--- config.mk ---
export PLATFORM = asap7
export DESIGN_NAME = riot_ports
export DESIGN_NICKNAME = d
export VERILOG_FILES = /design/src/rtl/riot_pkg.sv /design/src/rtl/riot_timer.sv /design/src/rtl/riot_ports.sv
export SDC_FILE = /design/constraint.sdc
export NUM_CORES = 1
export LEC_CHECK = 0
export BUFFER_PORTS_ARGS = -buffer_cell BUFx4_ASAP7_75t_R
export CAP_MARGIN = 20
export CORE_MARGIN = 2
export CORE_UTILIZATION = 45
export CORNER = WC
export DETAILED_ROUTE_END_ITERATION = 8
export PLACE_DENSITY = 0.68
export RECOVER_POWER = 25
export SETUP_SLACK_MARGIN = 15.0
export SLEW_MARGIN = 25
export SYNTH_ARGS = -nofsm -noshare
export SYNTH_HDL_FRONTEND = slang
export SYNTH_HIERARCHICAL = 1
export SYNTH_MINIMUM_KEEP_SIZE = 0
export SYNTH_SLANG_ARGS = --single-unit
--- constraint.sdc ---
# times in ps, capacitances in fF
create_clock -name phi2 -period 510 [get_ports phi2]
set_input_delay 51 -clock phi2 [delete_from_list [all_inputs] [get_ports phi2]]
set_output_delay 51 -clock phi2 [all_outputs]
set_load 2 [all_outputs]
--- src/rtl/riot_pkg.sv ---
// riot_pkg: shared definitions for the riot_ports I/O and timer core.
//   - register offsets for the control/status part of the map
//   - prescaler encoding and its divide-value function
//   - bit positions inside the flags and control registers
package riot_pkg;

  // Address map (0x0..0x7 are the port data/DDR pairs)
  localparam logic [1:0] REG_LOAD_HI = 2'b10;  // A[3:2] of the 0x8..0xB timer-load window
  localparam logic [3:0] REG_TIMER   = 4'hC;
  localparam logic [3:0] REG_FLAGS   = 4'hD;
  localparam logic [3:0] REG_CTRL    = 4'hE;

  // Prescaler select, taken from A[1:0] of a timer load
  typedef enum logic [1:0] {
    PRE_DIV1    = 2'd0,
    PRE_DIV8    = 2'd1,
    PRE_DIV64   = 2'd2,
    PRE_DIV1024 = 2'd3
  } presc_e;

  // Flags register (0xD) bit positions
  localparam int FLAG_TF_BIT = 7;
  localparam int FLAG_EF_BIT = 6;

  // Control register (0xE) bit positions
  localparam int CTRL_TIE_BIT  = 0;
  localparam int CTRL_EIE_BIT  = 1;
  localparam int CTRL_EPOL_BIT = 2;

  // Number of phi2 cycles per timer tick for a given prescaler
  function automatic logic [10:0] div_value(input presc_e sel);
    case (sel)
      PRE_DIV1:    div_value = 11'd1;
      PRE_DIV8:    div_value = 11'd8;
      PRE_DIV64:   div_value = 11'd64;
      PRE_DIV1024: div_value = 11'd1024;
      default:     div_value = 11'd1024;
    endcase
  endfunction

endpackage

--- src/rtl/riot_timer.sv ---
// riot_timer: 8-bit interval timer with selectable prescaler and timer flag.
// Ports:
//   clk, rst    phi2 clock, synchronous active-high reset
//   load_i      timer-load strobe (write to 0x8..0xB)
//   di_i        initial count for a load
//   sel_i       prescaler select for a load (presc_e encoding)
//   rd_clr_i    timer-read strobe (read of 0xC), clears TF
//   count_o     current count
//   tf_o        timer flag
module riot_timer
  import riot_pkg::*;
(
  input  logic       clk,
  input  logic       rst,
  input  logic       load_i,
  input  logic [7:0] di_i,
  input  logic [1:0] sel_i,
  input  logic       rd_clr_i,
  output logic [7:0] count_o,
  output logic       tf_o
);

  logic [7:0] count_q, count_d;
  logic [9:0] pre_q, pre_d;
  presc_e     sel_q, sel_d;
  logic       tf_q, tf_d;
  logic       tick_s;

  // Next-state: load beats everything; on underflow the flag set beats a read-clear
  always_comb begin
    tick_s  = ({1'b0, pre_q} == (div_value(sel_q) - 11'd1));
    count_d = count_q;
    pre_d   = pre_q;
    sel_d   = sel_q;
    tf_d    = tf_q;
    if (load_i) begin
      count_d = di_i;
      pre_d   = 10'd0;
      sel_d   = presc_e'(sel_i);
      tf_d    = 1'b0;
    end else begin
      if (rd_clr_i) begin
        tf_d = 1'b0;
      end else begin
        tf_d = tf_q;
      end
      if (tick_s) begin
        pre_d = 10'd0;
        if (count_q == 8'd0) begin
          // Underflow: wrap, flag, and keep ticking every cycle until reloaded
          count_d = 8'hFF;
          tf_d    = 1'b1;
          sel_d   = PRE_DIV1;
        end else begin
          count_d = count_q - 8'd1;
        end
      end else begin
        pre_d = pre_q + 10'd1;
      end
    end
  end

  // Timer state registers
  always_ff @(posedge clk) begin
    if (rst) begin
      count_q <= 8'd0;
      pre_q   <= 10'd0;
      sel_q   <= PRE_DIV1024;
      tf_q    <= 1'b0;
    end else begin
      count_q <= count_d;
      pre_q   <= pre_d;
      sel_q   <= sel_d;
      tf_q    <= tf_d;
    end
  end

  assign count_o = count_q;
  assign tf_o    = tf_q;

endmodule

--- src/rtl/riot_ports.sv ---
// riot_ports: parametrised RIOT-style core with 1..4 bidirectional ports,
// an interval timer and an edge-detect interrupt.
// Ports:
//   phi2, rst   clock, synchronous active-high reset
//   cs, we_n    chip select, 0 = write / 1 = read
//   A, DI       register address, write data
//   DO, OE      read data (combinational), output enable (cs & we_n)
//   PI          pin inputs, port p at [p*WIDTH +: WIDTH]
//   PO, DDR     port output and direction registers (1 = drive)
//   irq_n       registered active-low interrupt
module riot_ports
  import riot_pkg::*;
#(
  parameter int NPORTS = 2,
  parameter int WIDTH  = 8
) (
  input  logic                    phi2,
  input  logic                    rst,
  input  logic                    cs,
  input  logic                    we_n,
  input  logic [3:0]              A,
  input  logic [7:0]              DI,
  output logic [7:0]              DO,
  output logic                    OE,
  input  logic [NPORTS*WIDTH-1:0] PI,
  output logic [NPORTS*WIDTH-1:0] PO,
  output logic [NPORTS*WIDTH-1:0] DDR,
  output logic                    irq_n
);

  logic [WIDTH-1:0] po_q [NPORTS];
  logic [WIDTH-1:0] po_d [NPORTS];
  logic [WIDTH-1:0] ddr_q [NPORTS];
  logic [WIDTH-1:0] ddr_d [NPORTS];
  logic [2:0]       ctrl_q, ctrl_d;
  logic             prev_q, prev_d;
  logic             ef_q, ef_d;
  logic             irq_q, irq_d;

  // Four-entry views so that absent ports decode as all-zero
  logic [WIDTH-1:0] pi_v_s  [4];
  logic [WIDTH-1:0] po_v_s  [4];
  logic [WIDTH-1:0] ddr_v_s [4];

  logic       wr_s, rd_s, port_wr_s, load_s, tmr_rd_s, flg_rd_s;
  logic       edge_src_s, edge_s;
  logic [7:0] count_s, port_rd_s, flags_s;
  logic       tf_s;

  assign wr_s      = cs & ~we_n;
  assign rd_s      = cs & we_n;
  assign OE        = rd_s;
  assign port_wr_s = wr_s & ~A[3];
  assign load_s    = wr_s & (A[3:2] == REG_LOAD_HI);
  assign tmr_rd_s  = rd_s & (A == REG_TIMER);
  assign flg_rd_s  = rd_s & (A == REG_FLAGS);

  for (genvar gp = 0; gp < 4; gp++) begin : g_view
    if (gp < NPORTS) begin : g_live
      assign pi_v_s[gp]                = PI[gp*WIDTH +: WIDTH];
      assign po_v_s[gp]                = po_q[gp];
      assign ddr_v_s[gp]               = ddr_q[gp];
      assign PO[gp*WIDTH +: WIDTH]     = po_q[gp];
      assign DDR[gp*WIDTH +: WIDTH]    = ddr_q[gp];
    end else begin : g_absent
      assign pi_v_s[gp]  = '0;
      assign po_v_s[gp]  = '0;
      assign ddr_v_s[gp] = '0;
    end
  end

  riot_timer u_timer (
    .clk      (phi2),
    .rst      (rst),
    .load_i   (load_s),
    .di_i     (DI),
    .sel_i    (A[1:0]),
    .rd_clr_i (tmr_rd_s),
    .count_o  (count_s),
    .tf_o     (tf_s)
  );

  // Port register writes: even address = data, odd address = DDR
  always_comb begin
    for (int p = 0; p < NPORTS; p++) begin
      if (port_wr_s && (int'(A[2:1]) == p) && A[0]) begin
        ddr_d[p] = DI[WIDTH-1:0];
      end else begin
        ddr_d[p] = ddr_q[p];
      end
      if (port_wr_s && (int'(A[2:1]) == p) && !A[0]) begin
        po_d[p] = DI[WIDTH-1:0];
      end else begin
        po_d[p] = po_q[p];
      end
    end
  end

  // Control, edge flag and interrupt next-state
  always_comb begin
    edge_src_s = pi_v_s[0][WIDTH-1];
    prev_d     = edge_src_s;
    if (ctrl_q[CTRL_EPOL_BIT]) begin
      edge_s = edge_src_s & ~prev_q;
    end else begin
      edge_s = ~edge_src_s & prev_q;
    end
    if (wr_s && (A == REG_CTRL)) begin
      ctrl_d = DI[2:0];
    end else begin
      ctrl_d = ctrl_q;
    end
    // A new edge outranks the read-clear of the same cycle
    if (edge_s) begin
      ef_d = 1'b1;
    end else if (flg_rd_s) begin
      ef_d = 1'b0;
    end else begin
      ef_d = ef_q;
    end
    irq_d = ~((tf_s & ctrl_q[CTRL_TIE_BIT]) | (ef_q & ctrl_q[CTRL_EIE_BIT]));
  end

  // Port read value: driven bits from PO, input bits from the pins
  always_comb begin
    port_rd_s = 8'h00;
    if (A[0]) begin
      port_rd_s[WIDTH-1:0] = ddr_v_s[A[2:1]];
    end else begin
      port_rd_s[WIDTH-1:0] = (po_v_s[A[2:1]] & ddr_v_s[A[2:1]])
                           | (pi_v_s[A[2:1]] & ~ddr_v_s[A[2:1]]);
    end
  end

  // Read data mux
  always_comb begin
    flags_s              = 8'h00;
    flags_s[FLAG_TF_BIT] = tf_s;
    flags_s[FLAG_EF_BIT] = ef_q;
    if (!A[3]) begin
      DO = port_rd_s;
    end else begin
      case (A)
        REG_TIMER: DO = count_s;
        REG_FLAGS: DO = flags_s;
        REG_CTRL:  DO = {5'b00000, ctrl_q};
        default:   DO = 8'h00;
      endcase
    end
  end

  // Port, control, edge and interrupt registers
  always_ff @(posedge phi2) begin
    if (rst) begin
      for (int p = 0; p < NPORTS; p++) begin
        po_q[p]  <= '0;
        ddr_q[p] <= '0;
      end
      ctrl_q <= 3'b000;
      prev_q <= 1'b0;
      ef_q   <= 1'b0;
      irq_q  <= 1'b1;
    end else begin
      for (int p = 0; p < NPORTS; p++) begin
        po_q[p]  <= po_d[p];
        ddr_q[p] <= ddr_d[p];
      end
      ctrl_q <= ctrl_d;
      prev_q <= prev_d;
      ef_q   <= ef_d;
      irq_q  <= irq_d;
    end
  end

  assign irq_n = irq_q;

endmodule

Word level (Yosys, flattened, before mapping)
Memory sizes are Yosys's and may differ from the RTL's.
Index checks and enable logic that the tools add are counted.

word-level totals
  bits in registers = 27
  latch bits = 0
  RAM bits = 32
  bits in read-only memories = 0
  input port bits = 32
  output and inout bits = 42
  logic and storage cells = 101
  memories kept = 2

operators by class
  add/subtract/negate cells = 3
  multiply operators = 0
  div/mod/pow operators = 0
  magnitude comparators = 1
  equal/unequal tests = 9
  shift operators = 0
  muxes and demuxes = 36
  bitwise logic cells = 25
  reduce and logical (&&, ||, !) cells = 17

memories
  name   depth  bits a word  rd ports  clocked after memory_dff  wr ports  line              RTL
  ddr_q  2      8            2         0                         2         riot_ports.sv:33  logic [WIDTH-1:0] ddr_q [NPORTS];
  po_q   2      8            2         0                         2         riot_ports.sv:31  logic [WIDTH-1:0] po_q [NPORTS];

operators by type and width
  kind                                                                   number
  8-bit 2-to-1 mux                                                       19
  8-bit binary-select mux with 2-bit select                              3
  11-bit one-hot mux with 4 select lines                                 1
  8-bit one-hot mux with 3 select lines                                  1
  8-bit bitwise AND                                                      2
  4-bit equality test (second input constant)                            3
  10-bit by 11-bit equality test with 1-bit output                       1
  11-bit by 1-bit subtractor with 11-bit output (second input constant)  1
  10-bit by 1-bit adder with 10-bit output (second input constant)       1
  1-bit bitwise AND                                                      10
  1-bit 2-to-1 mux                                                       9
  2-bit equality test (second input constant)                            4
  8-bit zero test                                                        1
  8-bit NOT                                                              1
  8-bit bitwise OR                                                       1
  8-bit by 1-bit subtractor with 8-bit output (second input constant)    1
  1-bit logical AND                                                      7
  2-bit 2-to-1 mux                                                       3
  2-bit nonzero test                                                     3
  1-bit NOT                                                              5
  1-bit bitwise OR                                                       5
  2-bit zero test                                                        2
  3-bit greater-or-equal comparator (second input constant)              1
  2-bit NOT with 3-bit output                                            1
  other kinds (5)                                                        5

Logic depth before layout (Yosys ltp)
Gate-level depths: netlist (run 1).

  depth in word-level cells = 9
  depth in mapped cells = 7
  mapped depth without buffers = 6

Hierarchy
The synthesis (run 1) kept the hierarchy.

by module, submodules not included
  module      instances  cells each  area each (sq um)  seq. area each (sq um)
  riot_ports  1          323         37.281             11.081
  riot_timer  1          140         17.190             6.124

Worst setup path after synthesis (run 1)
OpenSTA, ideal clock, no wires.

  path type = register to register
  from = register u_timer.sel_q[1]
  to = register u_timer.count_q[7] (netlist: u_timer/count_o[7])
  library setup time = 29.4 ps
  data arrival time = 406.4 ps
  required time = 480.6 ps
  setup slack = 74.2 ps
  cell stages (with the launch flop) = 7
  path buffers = 1
  period minus slack after synthesis = 435.8 ps
  path through = DFFHQNx1 -> OR2x2 -> OR5x1 -> AOI221x1 -> BUFx6f -> OR3x1 -> AND3x1

on the way
  longest elaborated chain between the ends = 5
  elaborated cells on any way between the ends = 8
  classes of those cells = 1 x add/sub; 4 x eq/ne; 1 x mux; 2 x reduce/logical

RTL lines
  item                                                  line              RTL
  start, declared                                       riot_timer.sv:25  presc_e sel_q, sel_d;
  start signal, assigned                                riot_timer.sv:73  sel_q <= sel_d;
  2-bit equality test, or another cell as far along     riot_pkg.sv:32    case (sel)
  11-bit one-hot mux with 4 select lines (*)            riot_pkg.sv:32
  11-bit by 1-bit subtractor with 11-bit output (*)     riot_timer.sv:31  tick_s = ({1'b0, pre_q} == (div_value(sel_q) - 11'd1));
  10-bit by 11-bit equality test with 1-bit output (*)  riot_timer.sv:31
  2-bit nonzero test (no line) (*)                      -
  end signal, assigned                                  riot_timer.sv:71  count_q <= count_d;
  end, declared                                         riot_timer.sv:23  logic [7:0] count_q, count_d;

Mark *: on every way between the ends. The rest lies on a longest branch, timed or not. The select of a mux whose other input is x is not followed.
A chain may end at the register's enable or synchronous reset.

Worst setup path in the final report (run 1)
  from = input A[1]
  to = output DO[3]

on the way
  longest elaborated chain between the ends = 9
  elaborated cells on any way between the ends = 20
  classes of those cells = 3 x eq/ne; 12 x mux; 5 x bitwise

RTL lines
  item                                                  line                                                     RTL
  start, declared                                       riot_ports.sv:21                                         input logic [3:0] A,
  2-bit NOT with 3-bit output (not written as such)     riot_ports.sv:128, riot_ports.sv:130, riot_ports.sv:131
  8-bit binary-select mux with 2-bit select             riot_ports.sv:128, riot_ports.sv:130, riot_ports.sv:131
  8-bit 2-to-1 mux (not written as such) (2 in series)  riot_ports.sv:128, riot_ports.sv:130, riot_ports.sv:131
  8-bit NOT                                             riot_ports.sv:131                                        | (pi_v_s[A[2:1]] & ~ddr_v_s[A[2:1]]);
  8-bit bitwise AND                                     riot_ports.sv:131
  8-bit bitwise OR                                      riot_ports.sv:131
  8-bit 2-to-1 mux                                      riot_ports.sv:127                                        if (A[0]) begin
  8-bit 2-to-1 mux (*)                                  riot_ports.sv:140                                        if (!A[3]) begin
  end, declared                                         riot_ports.sv:23                                         output logic [7:0] DO,

Marks and branches as above.

==> results_dict.tcl, run 1 <==
set metrics [dict create \
    run_status "finished clean" \
    routed_via_density 6.97 \
    netlist_area_um2 54.5 \
    htreeDepth 3 \
    syn_inst 463 \
    cp_common_cell "BUFx2" \
    cts_setup_buffers 0 \
    cts.sinks 59 \
    synth-compound-area-share 0.201 \
    cts_buffer_depth 2 \
    die_y_um 15.0 \
    worst_slew_pin_slew_ps 219 \
    grt_start_max_net_pins 27 \
    clk_pin_slew_worst_paths_ps 31 \
    pre_cts_slack_ps 43.2 \
    syn_avg_cell_area_um2 0.118 \
    cts_tree "built" \
    hold_buffers 0 \
    num_antenna_cells 0 \
    min_period_ps 471 \
    tns_ps 0 \
    drc_errors 0 \
    design_area_um2 60.8 \
    synth_area_leaders "DFFHQNx1 (32%), OA211x2 (9.0%), AND2x2 (7.1%)" \
    worstSkewPairLatency_ps 91 \
    hold_violations 0 \
    yosysUniqueCellTypes 33 \
    holdCritPathClass "in -> reg" \
    leakagePower_nw 912 \
    whs_ps 5.29 \
    boundaryPins 74 \
    initial_utilization 0.462 \
    synth_simple_gate_area_share 0.316 \
    synth_fa_ha_area_frac 0 \
    synth_ff_type "DFFHQNx1" \
    track_usage 0.0682 \
    endpoint_kind "output port" \
    yosysSeqAreaShare 0.316 \
    grt-ovfl-total 0 \
    synth_top_area_share 0.316 \
    ys_warn_count 33 \
    root_buffer "BUFx4" \
    dp.final_hpwl_um 976 \
    drtAntennaViolNets 0 \
    rows 40 \
    drt_iter0_drc 153 \
    synth_fp_nets 495 \
    area_growth_pct 11.6 \
    layout_setup_ws_ps 39.4 \
    setup_viol 0 \
    yosysTopAreaCell "DFFHQNx1" \
    skew_ps 5.77 \
    fin_crit_sh 0.923 \
    netlist_top_cells_count "DFFHQNx1 (59), INVx1 (59), AND2x2 (44)" \
    fp.dieArea_um2 225 \
    numPortBuffers 73 \
    critPathSlowestCell "BUFx2" \
    start_kind "input pin" \
    required_ps 459 \
    drive_above_1_share 0.409 \
    via_count 4048 \
    grt_pass1_wl_mm 1.98 \
    route.detailed.wl_per_inst_um 2.17 \
    critPathMaxFanout 26 \
    crit_arrival_ps 420 \
    nNetsFinal 528 \
    ys_ff_latch 59 \
    worstPathCellList "BUFx2 > INVx1 > BUFx2 > AO21x1 > OA211x2 > OR3x1 > BUFx4" \
    routed_wl_mm 1.26 \
    cp_slowest_stage_delay_ps 69 \
    core-area_um2 118 \
    gp_congestion 0.552 \
    max_freq_mhz 2120 \
    synthXorXnorAreaFrac 0.00883 \
    vdd_ir_drop_max_mv 2.03 \
    powerDensity_nw_per_um2 4060 \
    critPathKind "in -> out" \
    maxSlewViolCount 0 \
    placed_area_um2 58.9 \
    cts_made_buffers 9 \
    die_w_um 15.0 \
    rsz0062_at_grt "no" \
    r2r_slack_ps 57 \
    first_pass_iters 4 \
    slew_headroom 0.315 \
    async_flop_share 0 \
    grt_pass1_vias 3803 \
    max_cap_viol_count 0 \
    synth_comb_area_leader "simple AND/OR/NAND/NOR gates" \
    cts_resized 0 \
]
## power by group
| part | leakage, nW | switching (W) | internal [W] |
|---|---|---|---|
| registers | 153 | 0.00000242 | 0.000110 |
| logic | 722 | 0.0000167 | 0.0000180 |
| clock network | 37.2 | 0.0000411 | 0.0000571 |
| total | 912 | 0.0000602 | 0.000186 |
## per-stage QoR
step | power [W] | instances | utilization
final | 0.000247 | 581 | 0.516
after global placement | 0.000153 | 565 | 0.500
after floorplan | 0.000142 | 463 | -
after CTS | 0.000247 | 581 | 0.517
after detailed placement | 0.000153 | 565 | 0.500
after global routing | 0.000253 | 581 | 0.516
## cells by family after synthesis
logic type             Yosys count
AND/OR/NAND/NOR                187
XOR/XNOR                         3
AO/OA/AOI/OAI                   96
buffers and inverters          118
flip-flops                      59
## critical path: cells and delay by family
family | cells | cell delay, ps
AO/OA/AOI/OAI | 2 | 101
buffers and inverters | 4 | 213
AND/OR/NAND/NOR | 1 | 46
## flip-flops by register name (all words and copies together) (netlist names)
register         count
ef_q                 1
ctrl_q               3
u_timer/tf_o         1
irq_n                1
u_timer/count_o      8
prev_q               1
po_q                16
u_timer/pre_q       10
u_timer/sel_q        2
ddr_q               16
## path summary, 6_finish.rpt
kind	from	endpoint	depth (start not counted)
setup / recovery	A[1]	DO[3]	7
hold / removal	PI[7]	prev_q$_SDFF_PP0_	2
setup reg to reg	u_timer/sel_q[1]$_SDFFE_PP1P_	u_timer/pre_q[9]$_SDFF_PP0_	6
hold reg to reg	u_timer/pre_q[5]$_SDFF_PP0_	u_timer/pre_q[5]$_SDFF_PP0_	2
## per-layer routing
layer,vias up,wire length (um),share of wire,GRT usage
M6,0,0,0,0
M2,2148,493,0.39,0.154
M7,-,0,0,0
M5,0,61,0.048,0.0271
M3,231,577,0.46,0.124
M1,1613,-,-,-
M4,56,128,0.10,0.0290
## placed cells by master (no fill, tap or decap), drive strengths merged
master and instances:
AND3 24, OA21 6, OA211 42, AO221 2
NOR3 2, AND4 9, OR5 3, NAND2 34
OR2 10, AND5 4, INV 61, AOI21 2
XNOR2 1, OAI21 2, NAND3 2, AO22 1
DFFHQN 59, AOI211 9, NOR2 15, BUF 95
AND2 44, OAI22 1, OR3 29, AO21 30
OR4 11, AOI221 1, XOR2 2
## layout make-up
| cell class | instances | area, um^2 |
|---|---|---|
| clock inverter | 2 | 0.146 |
| multi-input combinational | 286 | 28.6 |
| sequential | 59 | 17.2 |
| tap | 80 | 2.33 |
| timing repair buffer | 81 | 7.99 |
| inverter | 59 | 2.58 |
| clock buffer | 14 | 1.91 |
| fill | 652 | 57.0 |
No activity file was read; power rests on OpenSTA's default activity.
==> inputs of run 2 (changes only) <==
--- a/config.mk
+++ b/config.mk
@@ -17,6 +17,4 @@
 export SLEW_MARGIN = 25
 export SYNTH_ARGS = -nofsm -noshare
 export SYNTH_HDL_FRONTEND = slang
-export SYNTH_HIERARCHICAL = 1
-export SYNTH_MINIMUM_KEEP_SIZE = 0
 export SYNTH_SLANG_ARGS = --single-unit
==> run 2 against run 1 <==
Against the previous run:
- first-iteration DRC count increased by 14%
- largest cell class unchanged
- total power increased by 5.4%
- largest power group unchanged
- clock power increased by 9%
- non-clock buffer count increased by 9
- register-to-register slack improved by 27 ps
- setup slack got worse by 17 ps
- flip-flop and latch count unchanged
==> results_dict.tcl, run 2 <==
set metrics [dict create \
    run_status "finished clean" \
    ys_ff_latch 59 \
    rsz0062_at_grt "yes" \
    final_cell_mix "BUFx4 (77), NAND2x1 (62), DFFHQNx1 (59), INVx1 (56), OA211x2 (49)" \
    critPathMaxFanout 2 \
    syn_avg_cell_area_um2 0.117 \
    cts_buffer_depth 2 \
    gp_congestion 0.575 \
    htreeDepth 3 \
    reg2reg_depth 5 \
    tns_ps 0 \
    r2r_start "u_timer.pre_q[0]$_SDFF_PP0_" \
    cts_tree "built" \
    synth_simple_gate_area_share 0.267 \
    fp.dieArea_um2 225 \
    die_w_um 15.0 \
    powerDensity_nw_per_um2 4250 \
    p_int_w 0.000196 \
    holdCritPathClass "in -> reg" \
    netlist_top_cells_count "NAND2x1 (62), DFFHQNx1 (59), INVx1 (56)" \
    crit_arrival_ps 436 \
    min_delay_path_depth 3 \
    track_usage 0.0678 \
    max_freq_mhz 2050 \
    grt_pass1_vias 3694 \
    fin_crit_sh 0.956 \
    first_pass_iters 5 \
    slew_headroom 0.0997 \
    syn_inst 464 \
    grt_start_max_net_pins 31 \
    clk_pin_slew_worst_paths_ps 33 \
    rows 40 \
    power_frac_comb 0.153 \
    via_count 4099 \
    routed_wl_mm 1.26 \
    maxSlewViolCount 0 \
    drive_above_1_share 0.412 \
    synth_top_area_share 0.317 \
    critPathKind "reg -> out" \
    area_growth_pct 12.7 \
    max_cap_viol_count 0 \
    fill_cells 655 \
    design_area_um2 61.2 \
    setup_viol 0 \
    worst_slew_pin_slew_ps 288 \
    seqPwrFrac 0.435 \
    boundaryPins 74 \
    dp.final_hpwl_um 972 \
    synth_fa_ha_area_frac 0 \
    drc_errors 0 \
    worstHoldStart "rst" \
    yosysUniqueCellTypes 28 \
    wl_m4_um 169 \
    drt_iter0_drc 175 \
    wl_m3_um 560 \
    leakagePower_nw 909 \
    synth_most_common_cell "NAND2x1" \
    die_y_um 15.0 \
    netlist_area_um2 54.4 \
    multiInputGateArea_um2 28.0 \
    routed_via_density 7.07 \
    route.detailed.wl_per_inst_um 2.18 \
    skew_ps 5.53 \
    num_antenna_cells 0 \
    drtAntennaViolNets 0 \
    synth-compound-area-share 0.233 \
    mostFrequentLayoutCell "BUFx4" \
    core-area_um2 118 \
    cts_made_buffers 9 \
    yosysTopAreaCell "DFFHQNx1" \
    whs_ps 21.9 \
    endpoint_kind "output port" \
    synth_fp_nets 496 \
    top_regs "ddr_q: 16 flops, po_q: 16 flops, u_timer.pre_q: 10 flops" \
    r2r_slack_ps 84 \
    vdd_ir_drop_max_mv 3.96 \
    worstHoldEndpoint "ef_q$_SDFFE_PP0P_" \
    numPortBuffers 73 \
    m2_length_um 484 \
    ys_warn_count 1 \
    power_switching_w 0.0000632 \
    clockPowerShare 0.412 \
    grt-ovfl-total 0 \
    hold_violations 0 \
    synth_comb_area_leader "simple AND/OR/NAND/NOR gates" \
    synthXorXnorAreaFrac 0.0148 \
    worstSkewPairLatency_ps 92 \
    initial_utilization 0.461 \
    yosysSeqAreaShare 0.317 \
    synth_ff_type "DFFHQNx1" \
    swShare 0.243 \
    start_kind "flop" \
    root_buffer "BUFx4" \
    async_flop_share 0 \
    cts.sinks 59 \
    placed_area_um2 58.0 \
    required_ps 459 \
    min_period_ps 487 \
    nNetsFinal 527 \
    synth_area_leaders "DFFHQNx1 (32%), OA211x2 (11%), NAND2x1 (10%)" \
    r2r-end "u_timer.pre_q[9]$_SDFF_PP0_" \
    grt_pass1_wl_mm 1.94 \
    seq_area_um2 17.2 \
]
## run 2: cell count changes in the layout (fill, tap and decap cells not counted), sizes merged, moves of 8 or more
| cell | previous run | this run |
|---|---|---|
| AND3 | 24 | 16 |
| AND2 | 44 | 26 |
| NAND2 | 34 | 62 |
| OAI21 | 2 | 11 |
| OR3 | 29 | 15 |
| AOI211 | 9 | 1 |
## run 2: repair_timing
action	CTS	global route
gates resized for setup	0	6
setup endpoints to repair	3	4
hold endpoints to repair	3	0
setup buffers	4	5
pin swaps	0	7
cloned	0	0
hold buffers	2	0
## run 2: metrics by stage
step	worst slack, ps	cells	utilization	total power, W
2_1_floorplan	92.7	464	-	0.000146
6_report	22.5	580	0.520	0.000260
5_1_grt	6.86	580	0.520	0.000267
4_1_cts	14.6	575	0.515	0.000260
3_5_place_dp	47.2	553	0.492	0.000156
3_3_place_gp	54.5	553	0.492	0.000156
## run 2: cell type report
type	count	area share
Clock buffer	12	0.0326
Clock inverter	4	0.00476
Inverter	56	0.0400
Multi-Input combinational cell	279	0.457
Sequential cell	59	0.281
Tap cell	80	0.0381
Timing Repair Buffer	90	0.146
## run 2: routing by layer
metal  global-route usage  share of wire  vias up
M5                 0.0241          0.040        0
M4                 0.0412           0.13       57
M2                  0.148           0.38     2159
M6                      0              0        0
M3                  0.121           0.44      281
M1                      -              -     1602
M7                      0              0        -
## run 2: kinds of logic after synthesis
group                  after synthesis
flip-flops                          59
AND/OR/NAND/NOR                    161
AO/OA/AOI/OAI                      113
XOR/XNOR                             5
buffers and inverters              126
## run 2: power groups by stage
stage               combinational, W  sequential, W  clock, W
floorplan                  0.0000291       0.000117         0
global placement           0.0000385       0.000117         0
detailed placement         0.0000387       0.000117         0
CTS                        0.0000391       0.000113  0.000108
global route               0.0000416       0.000113  0.000112
finish                     0.0000398       0.000113  0.000107
## run 2: worst max-delay path by stage
stage,endpoint,startpoint,depth (start not counted)
2_1_floorplan,u_timer.count_o[7]$_SDFFE_PP0P_,u_timer.count_o[2]$_SDFFE_PP0P_,6
3_3_place_gp,DO[1],A[1],7
3_5_place_dp,DO[1],A[1],7
4_1_cts,DO[2],ddr_q[0][10]$_SDFFE_PP0P_,6
5_1_grt,DO[2],ddr_q[0][10]$_SDFFE_PP0P_,6
6_report,DO[0],ddr_q[0][8]$_SDFFE_PP0P_,6
## run 2: worst max-delay path, stage by stage, from the launching register on
cell	delay, ps
DFFHQNx1	90
NAND2x1	19
OA211x2	62
AO21x1	34
OA211x2	57
AO221x1	52
BUFx6f	30
==> inputs of run 3 (changes only) <==
--- a/config.mk
+++ b/config.mk
@@ -11,8 +11,9 @@
 export CORE_UTILIZATION = 45
 export CORNER = WC
 export DETAILED_ROUTE_END_ITERATION = 8
+export GPL_TIMING_DRIVEN = 0
 export PLACE_DENSITY = 0.68
-export RECOVER_POWER = 25
+export RECOVER_POWER = 50
 export SETUP_SLACK_MARGIN = 15.0
 export SLEW_MARGIN = 25
 export SYNTH_ARGS = -nofsm -noshare
==> constraint.sdc (replaced) <==
# times in ps, capacitances in fF
create_clock -name phi2 -period 560 [get_ports phi2]
set_input_delay 56 -clock phi2 [delete_from_list [all_inputs] [get_ports phi2]]
set_output_delay 56 -clock phi2 [all_outputs]
set_load 2 [all_outputs]
==> run 3 against run 2 <==
Against the previous run:
- flip-flop and latch count unchanged
- critical path type is now in -> out
- register-to-register slack better by 35 ps
- combinational power down 4%
- die area unchanged
- final cell count up 8.8%
- total power down 16%
- routed wire length up 8.9%
- non-clock buffer count up 51
- count of clock-buffer cells in the layout up 4
- clock power down 29%
- global-route usage up 0.61 points
==> results_dict.tcl, run 3 (same netlist as run 2, synthesis figures left out) <==
set metrics [dict create \
    layout.cells.non_filler 631 \
    hold_buffers 0 \
    skew_ps 5.97 \
    layout_setup_ws_ps 48.7 \
    critPathMaxFanout 10 \
    initial_utilization 0.461 \
    grt_start_max_net_pins 11 \
    whs_ps 8.80 \
    drive_above_1_share 0.466 \
    worst_slew_pin_slew_ps 95.6 \
    fill_cells 706 \
    fin_crit_sh 0.913 \
    required_ps 504 \
    cts.sinks 59 \
    pre_cts_slack_ps 48.7 \
    drt_iter0_drc 153 \
    max_cap_viol_count 0 \
    htreeDepth 3 \
    root_buffer "BUFx4" \
    grt_pass1_wl_mm 2.12 \
    cts_setup_buffers 0 \
    worstHoldStart "rst" \
    final_cell_mix "BUFx4 (80), NAND2x1 (62), DFFHQNx1 (59), INVx1 (56), BUFx2 (54)" \
    min_period_ps 511 \
    endpoint_kind "output port" \
    crit_start "A[1]" \
    worstSkewPairLatency_ps 90 \
    rsz0062_at_grt "no" \
    cts_tree "built" \
    route.detailed.wl_per_inst_um 2.18 \
    cts_resized 0 \
    boundaryPins 74 \
    area_growth_pct 18.5 \
    track_usage 0.0739 \
    m2_length_um 553 \
    first_pass_iters 4 \
    numPortBuffers 71 \
    slew_headroom 0.701 \
    holdCritPathClass "in -> reg" \
    leakagePower_nw 998 \
    die_y_um 15.0 \
    routed_wl_mm 1.38 \
    max_freq_mhz 1960 \
    num_antenna_cells 0 \
    hold_violations 0 \
    run_status "finished clean" \
    setup_viol 0 \
    dp.final_hpwl_mm 1.07 \
    rows 40 \
    via_count 4372 \
    nNetsFinal 578 \
    wl_m4_um 142 \
    placed_area_um2 63.9 \
    core-area_um2 118 \
    maxSlewViolCount 0 \
    seq_area_um2 17.2 \
    mostFrequentLayoutCell "BUFx4" \
    r2r_start "u_timer.sel_q[1]$_SDFFE_PP1P_" \
    cts_buffer_depth 2 \
    grt_pass1_vias 4008 \
    design_area_um2 64.4 \
    routed_via_density 6.93 \
    grt-ovfl-total 0 \
    die_w_um 15.0 \
    fp.dieArea_um2 225 \
    vdd_ir_drop_max_mv 1.78 \
    clk_pin_slew_worst_paths_ps 30 \
    top_regs "ddr_q: 16 flops, po_q: 16 flops, u_timer.pre_q: 10 flops" \
    drtAntennaViolNets 0 \
    powerDensity_nw_per_um2 3380 \
    multiInputGateArea_um2 28.0 \
    tns_ps 0 \
    crit_arrival_ps 455 \
    drc_errors 0 \
    wl_m3_um 621 \
    gp_congestion 0.597 \
    place_inst 615 \
    cts_made_buffers 9 \
    critPathKind "in -> out" \
    start_kind "input pin" \
]
## run 3: cell types whose count changed in the layout (fill, tap and decap cells not counted), moves of 3 or more
cell / change
INVx3: -4
BUFx4: +3
BUFx2: +39
BUFx3: +16
BUFx6f: -4
BUFx4f: +4
## run 3: metal layers
layer / share of wire / up-vias / track usage
M7: 0 / - / 0
M6: 0 / 0 / 0
M5: 0.043 / 0 / 0.0292
M4: 0.10 / 59 / 0.0350
M3: 0.45 / 270 / 0.133
M2: 0.40 / 2339 / 0.166
M1: - / 1704 / -
## run 3: path summary, 6_finish.rpt
| path | slack [ps] | end | cells after the start |
|---|---|---|---|
| setup / recovery | 49 | DO[3] | 10 |
| hold / removal | 9 | u_timer.tf_o$_SDFF_PP0_ | 2 |
| setup reg to reg | 119 | u_timer.count_o[2]$_SDFFE_PP0P_ | 7 |
| hold reg to reg | 107 | u_timer.pre_q[6]$_SDFF_PP0_ | 2 |
## run 3: critical path: stages
cell and delay, ps:
BUFx4 38, BUFx2 51, BUFx2 61, AND2x2 43, AO21x1 38, NAND2x1 22
OAI21x1 20, AO32x1 52, BUFx2 31, BUFx4 40
## run 3: power breakdown
part	total, W	internal, W	switching [W]
clock	0.0000764	0.0000411	0.0000352
sequential	0.000103	0.000101	0.00000230
combinational	0.0000383	0.0000201	0.0000174
total	0.000218	0.000162	0.0000549
## run 3: final cells by class
cell class | instances | area share
Inverter | 56 | 0.0380
Clock buffer | 16 | 0.0269
Buffer | 70 | 0.0842
Tap cell | 80 | 0.0362
Multi-Input combinational cell | 279 | 0.435
Sequential cell | 59 | 0.267
Timing Repair Buffer | 71 | 0.113
## run 3: metrics by stage
stage | util | total power, W
after CTS | 0.557 | 0.000219
after global routing | 0.547 | 0.000224
after floorplan | - | 0.000133
after global placement | 0.543 | 0.000145
after detailed placement | 0.543 | 0.000146
final | 0.547 | 0.000218
